<file path="src/rtl/id_stage_hz.sv">
`default_nettype none
// ============================================================================
// Module   : id_stage_hz
// Purpose  : MIPS instruction-decode stage. Holds the register file, decodes
//            the IF/ID instruction, resolves branches and jumps in ID (with
//            EX/MEM operand forwarding), detects load-use and branch hazards,
//            and owns the ID/EX pipeline register with bubble, flush, debug
//            single-step gating and a HALT drain state machine.
// Ports    : clk, i_reset (async, active low)
//            i_instruction / i_pc           - IF/ID payload
//            i_we / i_wr_addr / i_wr_data_WB - writeback port
//            i_exmem_*                       - EX/MEM forwarding source
//            i_debug_mode / i_step / i_flush - pipeline control
//            o_stall_req, o_jump*            - combinational hazard/jump outputs
//            o_* (remaining)                 - registered ID/EX fields, o_stop
// Revision : 1.0 - initial release
// ============================================================================
module id_stage_hz #(
  parameter int NB_DATA      = 32,
  parameter int NB_ADDR      = 5,
  parameter int DRAIN_CYCLES = 3
) (
  input  logic               clk,
  input  logic               i_reset,
  input  logic [NB_DATA-1:0] i_instruction,
  input  logic [NB_DATA-1:0] i_pc,
  input  logic               i_we,
  input  logic [NB_ADDR-1:0] i_wr_addr,
  input  logic [NB_DATA-1:0] i_wr_data_WB,
  input  logic               i_exmem_regwrite,
  input  logic               i_exmem_memread,
  input  logic [NB_ADDR-1:0] i_exmem_rd,
  input  logic [NB_DATA-1:0] i_exmem_data,
  input  logic               i_debug_mode,
  input  logic               i_step,
  input  logic               i_flush,
  output logic               o_stall_req,
  output logic               o_jump,
  output logic [1:0]         o_jump_cases,
  output logic [NB_DATA-1:0] o_addr2jump,
  output logic [NB_ADDR-1:0] o_rs,
  output logic [NB_ADDR-1:0] o_rt,
  output logic [NB_ADDR-1:0] o_rd,
  output logic [4:0]         o_shamt,
  output logic [5:0]         o_opcode,
  output logic [5:0]         o_func,
  output logic [NB_DATA-1:0] o_reg_DA,
  output logic [NB_DATA-1:0] o_reg_DB,
  output logic [NB_DATA-1:0] o_immediate,
  output logic [NB_DATA-1:0] o_pc,
  output logic               o_branch,
  output logic               o_regDst,
  output logic               o_mem2Reg,
  output logic               o_memRead,
  output logic               o_memWrite,
  output logic               o_immediate_flag,
  output logic               o_sign_flag,
  output logic               o_regWrite,
  output logic [1:0]         o_aluSrc,
  output logic [1:0]         o_width,
  output logic [1:0]         o_aluOp,
  output logic               o_stop
);

  localparam logic [5:0] OP_RTYPE = 6'b000000;
  localparam logic [5:0] OP_J     = 6'b000010;
  localparam logic [5:0] OP_JAL   = 6'b000011;
  localparam logic [5:0] OP_BEQ   = 6'b000100;
  localparam logic [5:0] OP_BNE   = 6'b000101;
  localparam logic [5:0] FN_SLL   = 6'b000000;
  localparam logic [5:0] FN_SRL   = 6'b000010;
  localparam logic [5:0] FN_SRA   = 6'b000011;
  localparam logic [5:0] FN_JR    = 6'b001000;
  localparam logic [5:0] FN_JALR  = 6'b001001;

  localparam logic [1:0] JC_NONE   = 2'b00;
  localparam logic [1:0] JC_BRANCH = 2'b01;
  localparam logic [1:0] JC_LINK   = 2'b10;

  localparam logic [3:0] DRAIN_LOAD = 4'(DRAIN_CYCLES - 1);

  typedef enum logic [1:0] {
    ST_RUN    = 2'd0,
    ST_DRAIN  = 2'd1,
    ST_HALTED = 2'd2
  } state_t;

  state_t     state, state_next;
  logic [3:0] drain_cnt, cnt_next;

  // --------------------------------------------------------------------------
  // Instruction fields and classification
  // --------------------------------------------------------------------------
  logic [5:0]         opcode, func;
  logic [4:0]         shamt;
  logic [15:0]        imm16;
  logic [NB_ADDR-1:0] rs, rt, rd;

  assign opcode = i_instruction[31:26];
  assign func   = i_instruction[5:0];
  assign shamt  = i_instruction[10:6];
  assign imm16  = i_instruction[15:0];
  assign rs     = NB_ADDR'(i_instruction[25:21]);
  assign rt     = NB_ADDR'(i_instruction[20:16]);
  assign rd     = NB_ADDR'(i_instruction[15:11]);

  logic is_rtype, is_jr, is_jalr, is_shift, is_j, is_jal, is_beq, is_bne;
  logic is_load, is_store, is_alui, is_halt, is_cmp, uses_rt;

  assign is_rtype = (opcode == OP_RTYPE);
  assign is_jr    = is_rtype && (func == FN_JR);
  assign is_jalr  = is_rtype && (func == FN_JALR);
  assign is_shift = is_rtype && ((func == FN_SLL) || (func == FN_SRL) || (func == FN_SRA));
  assign is_j     = (opcode == OP_J);
  assign is_jal   = (opcode == OP_JAL);
  assign is_beq   = (opcode == OP_BEQ);
  assign is_bne   = (opcode == OP_BNE);
  assign is_load  = (opcode[5:3] == 3'b100);
  assign is_store = (opcode[5:3] == 3'b101);
  assign is_alui  = (opcode[5:3] == 3'b001);
  assign is_halt  = &i_instruction;
  // Instructions whose operands are compared/consumed in ID itself.
  assign is_cmp   = is_beq || is_bne || is_jr || is_jalr;
  assign uses_rt  = is_rtype || is_beq || is_bne || is_store;

  // --------------------------------------------------------------------------
  // Control decode
  // --------------------------------------------------------------------------
  logic       d_regDst, d_regWrite, d_branch, d_sign_flag;
  logic [1:0] d_aluSrc, d_width, d_aluOp;
  logic [NB_DATA-1:0] imm_sext, imm_zext, d_immediate;

  assign d_regDst    = is_rtype;
  assign d_regWrite  = (is_rtype && !is_jr) || is_load || is_alui || is_jal;
  assign d_branch    = is_beq || is_bne;
  // Signed loads/stores and ADDI/ADDIU/SLTI/SLTIU all have opcode bit 2 clear.
  assign d_sign_flag = (is_load || is_store || is_alui) && !opcode[2];
  assign d_aluSrc    = is_shift ? 2'b10 : ((is_load || is_store || is_alui) ? 2'b01 : 2'b00);
  assign d_width     = (is_load || is_store) ? opcode[1:0] : 2'b00;
  assign d_aluOp     = is_rtype ? 2'b10 : (is_alui ? 2'b11 : (d_branch ? 2'b01 : 2'b00));

  assign imm_sext    = {{(NB_DATA-16){imm16[15]}}, imm16};
  assign imm_zext    = {{(NB_DATA-16){1'b0}}, imm16};
  // ANDI/ORI/XORI/LUI take a zero-extended immediate.
  assign d_immediate = (is_alui && opcode[2]) ? imm_zext : imm_sext;

  // --------------------------------------------------------------------------
  // Register file with write-first bypass; register 0 is hard zero.
  // --------------------------------------------------------------------------
  logic [NB_DATA-1:0] regs [2**NB_ADDR];

  always_ff @(posedge clk or negedge i_reset) begin
    if (!i_reset) begin
      for (int k = 0; k < 2**NB_ADDR; k++) regs[k] <= '0;
    end else if (i_we && (i_wr_addr != '0)) begin
      regs[i_wr_addr] <= i_wr_data_WB;
    end
  end

  logic [NB_DATA-1:0] rf_a, rf_b, cmp_a, cmp_b;

  assign rf_a = (rs == '0) ? '0 :
                (i_we && (i_wr_addr == rs)) ? i_wr_data_WB : regs[rs];
  assign rf_b = (rt == '0) ? '0 :
                (i_we && (i_wr_addr == rt)) ? i_wr_data_WB : regs[rt];

  // Branch/jump-register operands: EX/MEM result outranks the WB bypass.
  assign cmp_a = (i_exmem_regwrite && (i_exmem_rd != '0) && (i_exmem_rd == rs)) ? i_exmem_data : rf_a;
  assign cmp_b = (i_exmem_regwrite && (i_exmem_rd != '0) && (i_exmem_rd == rt)) ? i_exmem_data : rf_b;

  // --------------------------------------------------------------------------
  // Hazard detection against the current ID/EX entry and EX/MEM
  // --------------------------------------------------------------------------
  logic [NB_ADDR-1:0] idex_dst;
  logic haz_load_use, haz_branch_ex, haz_branch_mem;

  assign idex_dst = o_regDst ? o_rd : o_rt;

  assign haz_load_use   = o_memRead && (o_rt != '0) &&
                          ((o_rt == rs) || (uses_rt && (o_rt == rt)));
  assign haz_branch_ex  = is_cmp && o_regWrite && (idex_dst != '0) &&
                          ((idex_dst == rs) || (d_branch && (idex_dst == rt)));
  assign haz_branch_mem = is_cmp && i_exmem_memread && (i_exmem_rd != '0) &&
                          ((i_exmem_rd == rs) || (d_branch && (i_exmem_rd == rt)));

  assign o_stall_req = (state == ST_RUN) && (haz_load_use || haz_branch_ex || haz_branch_mem);

  // --------------------------------------------------------------------------
  // Jump resolution
  // --------------------------------------------------------------------------
  logic [NB_DATA-1:0] j_target, b_target;
  logic               branch_taken;

  assign j_target = {i_pc[NB_DATA-1:NB_DATA-4], {(NB_DATA-4){1'b0}}} |
                    NB_DATA'({i_instruction[25:0], 2'b00});
  assign b_target = i_pc + NB_DATA'(4) + (imm_sext << 2);
  assign branch_taken = (is_beq && (cmp_a == cmp_b)) || (is_bne && (cmp_a != cmp_b));

  always_comb begin
    o_jump       = 1'b0;
    o_jump_cases = JC_NONE;
    o_addr2jump  = '0;
    if (is_j || is_jal) begin
      o_jump       = 1'b1;
      o_jump_cases = is_jal ? JC_LINK : JC_NONE;
      o_addr2jump  = j_target;
    end else if (is_jr || is_jalr) begin
      o_jump       = 1'b1;
      o_jump_cases = is_jalr ? JC_LINK : JC_NONE;
      o_addr2jump  = cmp_a;
    end else if (branch_taken) begin
      o_jump       = 1'b1;
      o_jump_cases = JC_BRANCH;
      o_addr2jump  = b_target;
    end
    // A stalled instruction may be using stale operands; never redirect.
    if (o_stall_req) begin
      o_jump       = 1'b0;
      o_jump_cases = JC_NONE;
      o_addr2jump  = '0;
    end
  end

  // --------------------------------------------------------------------------
  // HALT drain FSM
  // --------------------------------------------------------------------------
  logic advance;
  assign advance = !i_debug_mode || i_step;

  always_ff @(posedge clk or negedge i_reset) begin
    if (!i_reset) begin
      state     <= ST_RUN;
      drain_cnt <= '0;
      o_stop    <= 1'b0;
    end else begin
      state     <= state_next;
      drain_cnt <= cnt_next;
      o_stop    <= (state_next == ST_HALTED);
    end
  end

  always_comb begin
    state_next = state;
    cnt_next   = drain_cnt;
    if (advance) begin
      case (state)
        ST_RUN: begin
          if (is_halt && !o_stall_req) begin
            state_next = ST_DRAIN;
            cnt_next   = DRAIN_LOAD;
          end
        end
        ST_DRAIN: begin
          if (drain_cnt == '0) state_next = ST_HALTED;
          else                 cnt_next   = drain_cnt - 4'd1;
        end
        ST_HALTED: state_next = ST_HALTED;
        default:   state_next = ST_RUN;
      endcase
    end
  end

  // --------------------------------------------------------------------------
  // ID/EX pipeline register
  // --------------------------------------------------------------------------
  logic load;
  assign load = !(i_flush || o_stall_req || (state != ST_RUN) || is_halt);

  always_ff @(posedge clk or negedge i_reset) begin
    if (!i_reset) begin
      o_rs <= '0; o_rt <= '0; o_rd <= '0; o_shamt <= '0;
      o_opcode <= '0; o_func <= '0;
      o_reg_DA <= '0; o_reg_DB <= '0; o_immediate <= '0; o_pc <= '0;
      o_branch <= 1'b0; o_regDst <= 1'b0; o_mem2Reg <= 1'b0;
      o_memRead <= 1'b0; o_memWrite <= 1'b0; o_immediate_flag <= 1'b0;
      o_sign_flag <= 1'b0; o_regWrite <= 1'b0;
      o_aluSrc <= '0; o_width <= '0; o_aluOp <= '0;
    end else if (advance) begin
      o_rs             <= load ? rs          : '0;
      o_rt             <= load ? rt          : '0;
      o_rd             <= load ? rd          : '0;
      o_shamt          <= load ? shamt       : '0;
      o_opcode         <= load ? opcode      : '0;
      o_func           <= load ? func        : '0;
      o_reg_DA         <= load ? rf_a        : '0;
      o_reg_DB         <= load ? rf_b        : '0;
      o_immediate      <= load ? d_immediate : '0;
      o_pc             <= load ? i_pc        : '0;
      o_branch         <= load && d_branch;
      o_regDst         <= load && d_regDst;
      o_mem2Reg        <= load && is_load;
      o_memRead        <= load && is_load;
      o_memWrite       <= load && is_store;
      o_immediate_flag <= load && is_alui;
      o_sign_flag      <= load && d_sign_flag;
      o_regWrite       <= load && d_regWrite;
      o_aluSrc         <= load ? d_aluSrc    : '0;
      o_width          <= load ? d_width     : '0;
      o_aluOp          <= load ? d_aluOp     : '0;
    end
  end

endmodule
`default_nettype wire

</file>
<file path="config.mk">
export PLATFORM = asap7
export DESIGN_NAME = id_stage_hz
export DESIGN_NICKNAME = d
export VERILOG_FILES = /design/src/rtl/id_stage_hz.sv
export SDC_FILE = /design/constraint.sdc
export NUM_CORES = 2
export LEC_CHECK = 0
export ABC_CLOCK_PERIOD_IN_PS = 680
export BUFFER_PORTS_ARGS = -buffer_cell BUFx2_ASAP7_75t_R
export CAP_MARGIN = 20
export CORE_ASPECT_RATIO = 1.4
export CORE_MARGIN = 2
export CORE_UTILIZATION = 38
export CORNER = TC
export DETAILED_ROUTE_END_ITERATION = 8
export GPL_TIMING_DRIVEN = 0
export PLACE_DENSITY = 0.65
export SLEW_MARGIN = 20
export SYNTH_ARGS = -nofsm -noshare
export SYNTH_HDL_FRONTEND = slang
export SYNTH_SLANG_ARGS = --single-unit
export TNS_END_PERCENT = 30
</file>
<file path="constraint.sdc">
# times in ps, capacitances in fF
create_clock -name clk -period 680 [get_ports clk]
set_clock_uncertainty 10 [all_clocks]
set_input_delay 34 -clock clk [delete_from_list [all_inputs] [get_ports clk]]
set_output_delay 34 -clock clk [all_outputs]
set_load 1 [all_outputs]
</file>
==> summary.txt <==
Cells and area
  – Most common cell after layout, fill and taps aside: BUFx2
  – Final core occ: a little over two fifths
  – Net count, final: around 11000
  – Most frequent cells in the layout: BUFx2, AO21x1, DFFASRHQNx1, TIEHIx1, NOR2x1
  – Antenna Cells: 0
  – Synth-to-layout area growth: 14.4%
  – Share of layout cells above drive strength 1: 31.0%

Place
  – Port Buffers: 338
  – DPL Wire Length: 48.6 mm
  – GP Congestion: 0.916

Global route
  – Total gr overflow: 0
  – First-pass GRT wire length: 78.7 mm
  – Total Routing Usage GR: 21.4%
  – Largest net degree at the start of global routing: 87
  – Vias in the first global route: 88500

Setup path
  – Max incr delay on CP: between 60 and 70 ps
  – CP most frequent cell: BUFx2
  – CP delay by family, top: buffers and inverters
  – Crit-path cells: BUFx2 > BUFx2 > BUFx2 > BUFx2 > BUFx2 > AOI211x1 > AOI21x1 > AO31x2 > XNOR2x2 > OR5x1 > OR5x1 > NOR3x1 > AND5x2 > XOR2x1 > BUFx3 > AO32x1 > OA21x2 > BUFx3
  – Worst path arrival time: 789 ps
  – Worst-path maximum fanout: 10
  – Crit path buffers/inverters: 7
  – CP Capture Type: output port
  – Slowest CP cell: BUFx2
  – Crit path kind: input pin to output port
  – Critical Path RT: roughly 640 ps
  – Startpoint Class: input pin

Drt
  – Post-route ant nets: 0
  – Via count: 114000
  – Initial drt markers: 4938
  – DR DRC count: 0
  – Final WL: 63.3 mm
  – Vias per cell: 10.3
  – WL per Instance: 5.74 µm
  – Pre-Repair DR Iteration Count: 9

Power
  – Sw Pwr: 0.00268 W
  – Peak supply drop: ~0.0034 V
  – Clock group share of total power: 24.1%
  – Leakage: about 860 nW
  – Seq pwr share: 41.1%
  – Internal power: 0.00450 W
  – Sw Ratio: 37.3%
  – P per Cell Area: 5710 nW/µm²
  – Comb power frac: 34.8%

CTS
  – TritonCTS clock tree: built
  – Clock buffer count from CTS: 57
  – Clock Latency Late Sink: 116 ps
  – Htree depth: 2
  – Clock transition at path regs: ~20 ps
  – Sink Count: 1141
  – Clk root buf: BUFx16f
  – Max Buffers Root-to-Sink: 3

Yosys
  – Dominant synthesized flop cell: DFFASRHQNx1
  – Asr flop ratio synth: 100%
  – Flops & latches, synth: approximately 1100
  – YS warnings: 1
  – Unique masters post-synth: 48
  – Synth Area per Inst: 0.130 µm²
  – Post-synthesis sequential area ratio: 39.4%
  – Cell area after synthesis: 1100 µm²
  – Post-synthesis cell count: 8487

Floorplan
  – Horiz. Die Dim: 49.5 µm
  – I/O Pins: 357
  – Initial core utilization: 38.2%
  – Core Region: 2880 µm²
  – Die ar.: about 3300 µm²
  – Row Count: 235
  – Die H: 67.6 µm

Run status
  – Failing checks: negative setup slack
  – Status: complete, but fails checks

Timing
  – Setup TNS: -5002 ps
  – Final Max Slew Viols: 0
  – Tcrit/Tclk final: 123%
  – Final worst slack: -153 ps
  – Final hold viol count: 0
  – Slew HR: 24.6%
  – Unrepaired setup endpoints after global routing: true
  – Final setup violation count: 35
  – Final hold slack: 11.7 ps
  – Final worst path period need: 833 ps
  – Worst-margin pin slew: roughly 240 ps
  – Fmax: ~1200 MHz

Min path
  – Hold Crit Class: input pin to register

Flow run
  – Max Cap Viol: 0
## worst register-to-register path: stages, from the launching register on
cell and delay [ps]:
DFFASRHQNx1 71, INVx1 38, AO21x1 44, XNOR2x2 35
OA211x2 26, AND5x1 41, AO21x1 30, AO32x1 34
OAI21x1 14, NAND2x1 41, NOR2x1 42, BUFx2 45
BUFx2 54, AO32x1 52, BUFx2 20
## area by class of cell
type / count / area, µm²
Buffer: 864 / 64.7
Clock buffer: 82 / 28.3
Clock inverter: 24 / 4.59
Fill cell: 14200 / 1620
Inverter: 683 / 29.9
Multi-Input combinational cell: 5798 / 573
Sequential cell: 1141 / 433
Tap cell: 588 / 17.1
Tie cell: 1141 / 49.9
Timing Repair Buffer: 706 / 57.6
## synthesized netlist by cell type, types with 40 or more instances
library cell	instances	area share [%]
AO21x1	1424	11
XNOR2x2	87	1.3
BUFx3	49	0.39
AOI211x1	40	0.64
OA211x2	755	8.0
AO221x1	65	0.86
OAI21x1	68	0.72
BUFx2	807	5.4
INVx1	680	2.7
DFFASRHQNx1	1141	39
OR3x1	236	1.9
NAND2x1	762	6.1
AO32x1	198	2.1
AND2x2	262	2.1
OR2x2	99	0.79
NOR2x1	1050	8.4
OR4x1	44	0.41
AND3x1	193	1.5
OA21x2	209	1.9
## metrics by stage
stage | std cells | worst slack [ps] | instance area (µm²) | power (W)
after global placement | 10600 | -1722 | 1190 | 0.00531
after CTS | 11000 | -125 | 1260 | 0.00699
after global routing | 11000 | -123 | 1260 | 0.00719
after detailed placement | 10600 | -154 | 1200 | 0.00526
after floorplan | 9627 | 58.5 | 1150 | 0.00456
final | 11000 | -153 | 1260 | 0.00718
## power groups by stage
stage                     Sequential, W  Combinational, W  Clock [W]
after floorplan                 0.00278           0.00179          0
after global placement          0.00303           0.00228          0
after detailed placement        0.00294           0.00232          0
after CTS                       0.00291           0.00237    0.00171
after global routing            0.00294           0.00249    0.00176
final                           0.00295           0.00250    0.00173
## state kept, by name, indices dropped and copies added (netlist names), 2 cells and up
name	cells
o_reg_DA	32
o_pc	32
drain_cnt	4
o_rd	4
o_rt	5
o_aluOp	2
o_opcode	6
o_immediate	4
o_shamt	4
o_func	5
o_width	2
regs	992
o_reg_DB	32
o_aluSrc	2
o_rs	5
state	2
## logic make-up (layout without fill, tap and decap cells)
| family | Yosys count | count (layout) | share of synthesized area, % |
|---|---|---|---|
| other cells | 1 | 1141 | 0.00398 |
| flops | 1141 | 1141 | 39.4 |
| fa+ha+maj | 13 | 13 | 0.162 |
| xor+xnor | 129 | 129 | 1.89 |
| simple gates | 2712 | 2712 | 21.8 |
| buf+inv | 1547 | 2359 | 8.56 |
| compound gates | 2944 | 2944 | 28.2 |
## worst paths after layout
| check | startpoint | endpoint | slack, ps | depth (start not counted) |
|---|---|---|---|---|
| max | i_instruction[25] | o_addr2jump[27] | -153 | 18 |
| min | i_wr_data_WB[15] | regs[879] | 12 | 5 |
| max reg2reg | o_regDst | o_pc[31] | 76 | 14 |
| min reg2reg | o_reg_DB[22] | o_reg_DB[22] | 48 | 1 |
| max in group asynchronous | i_reset | regs[232] | 132 | 11 |
| min in group asynchronous | i_reset | regs[631] | 29 | 7 |
## layer usage
layer	vias up	global-route usage (%)	wire, µm
M7	-	3.65	1510
M6	414	0.931	1160
M5	1227	19.1	9760
M4	5592	12.4	11500
M3	16400	38.1	25600
M2	58100	34.8	13800
M1	31800	-	-
## timing repair
action	CTS	global route
cloned	1	0
pin swaps	13	4
hold endpoints to repair	1275	0
hold buffers	345	0
setup buffers	4	3
setup endpoints to repair	36	35
No activity file was read; power rests on OpenSTA's default activity.
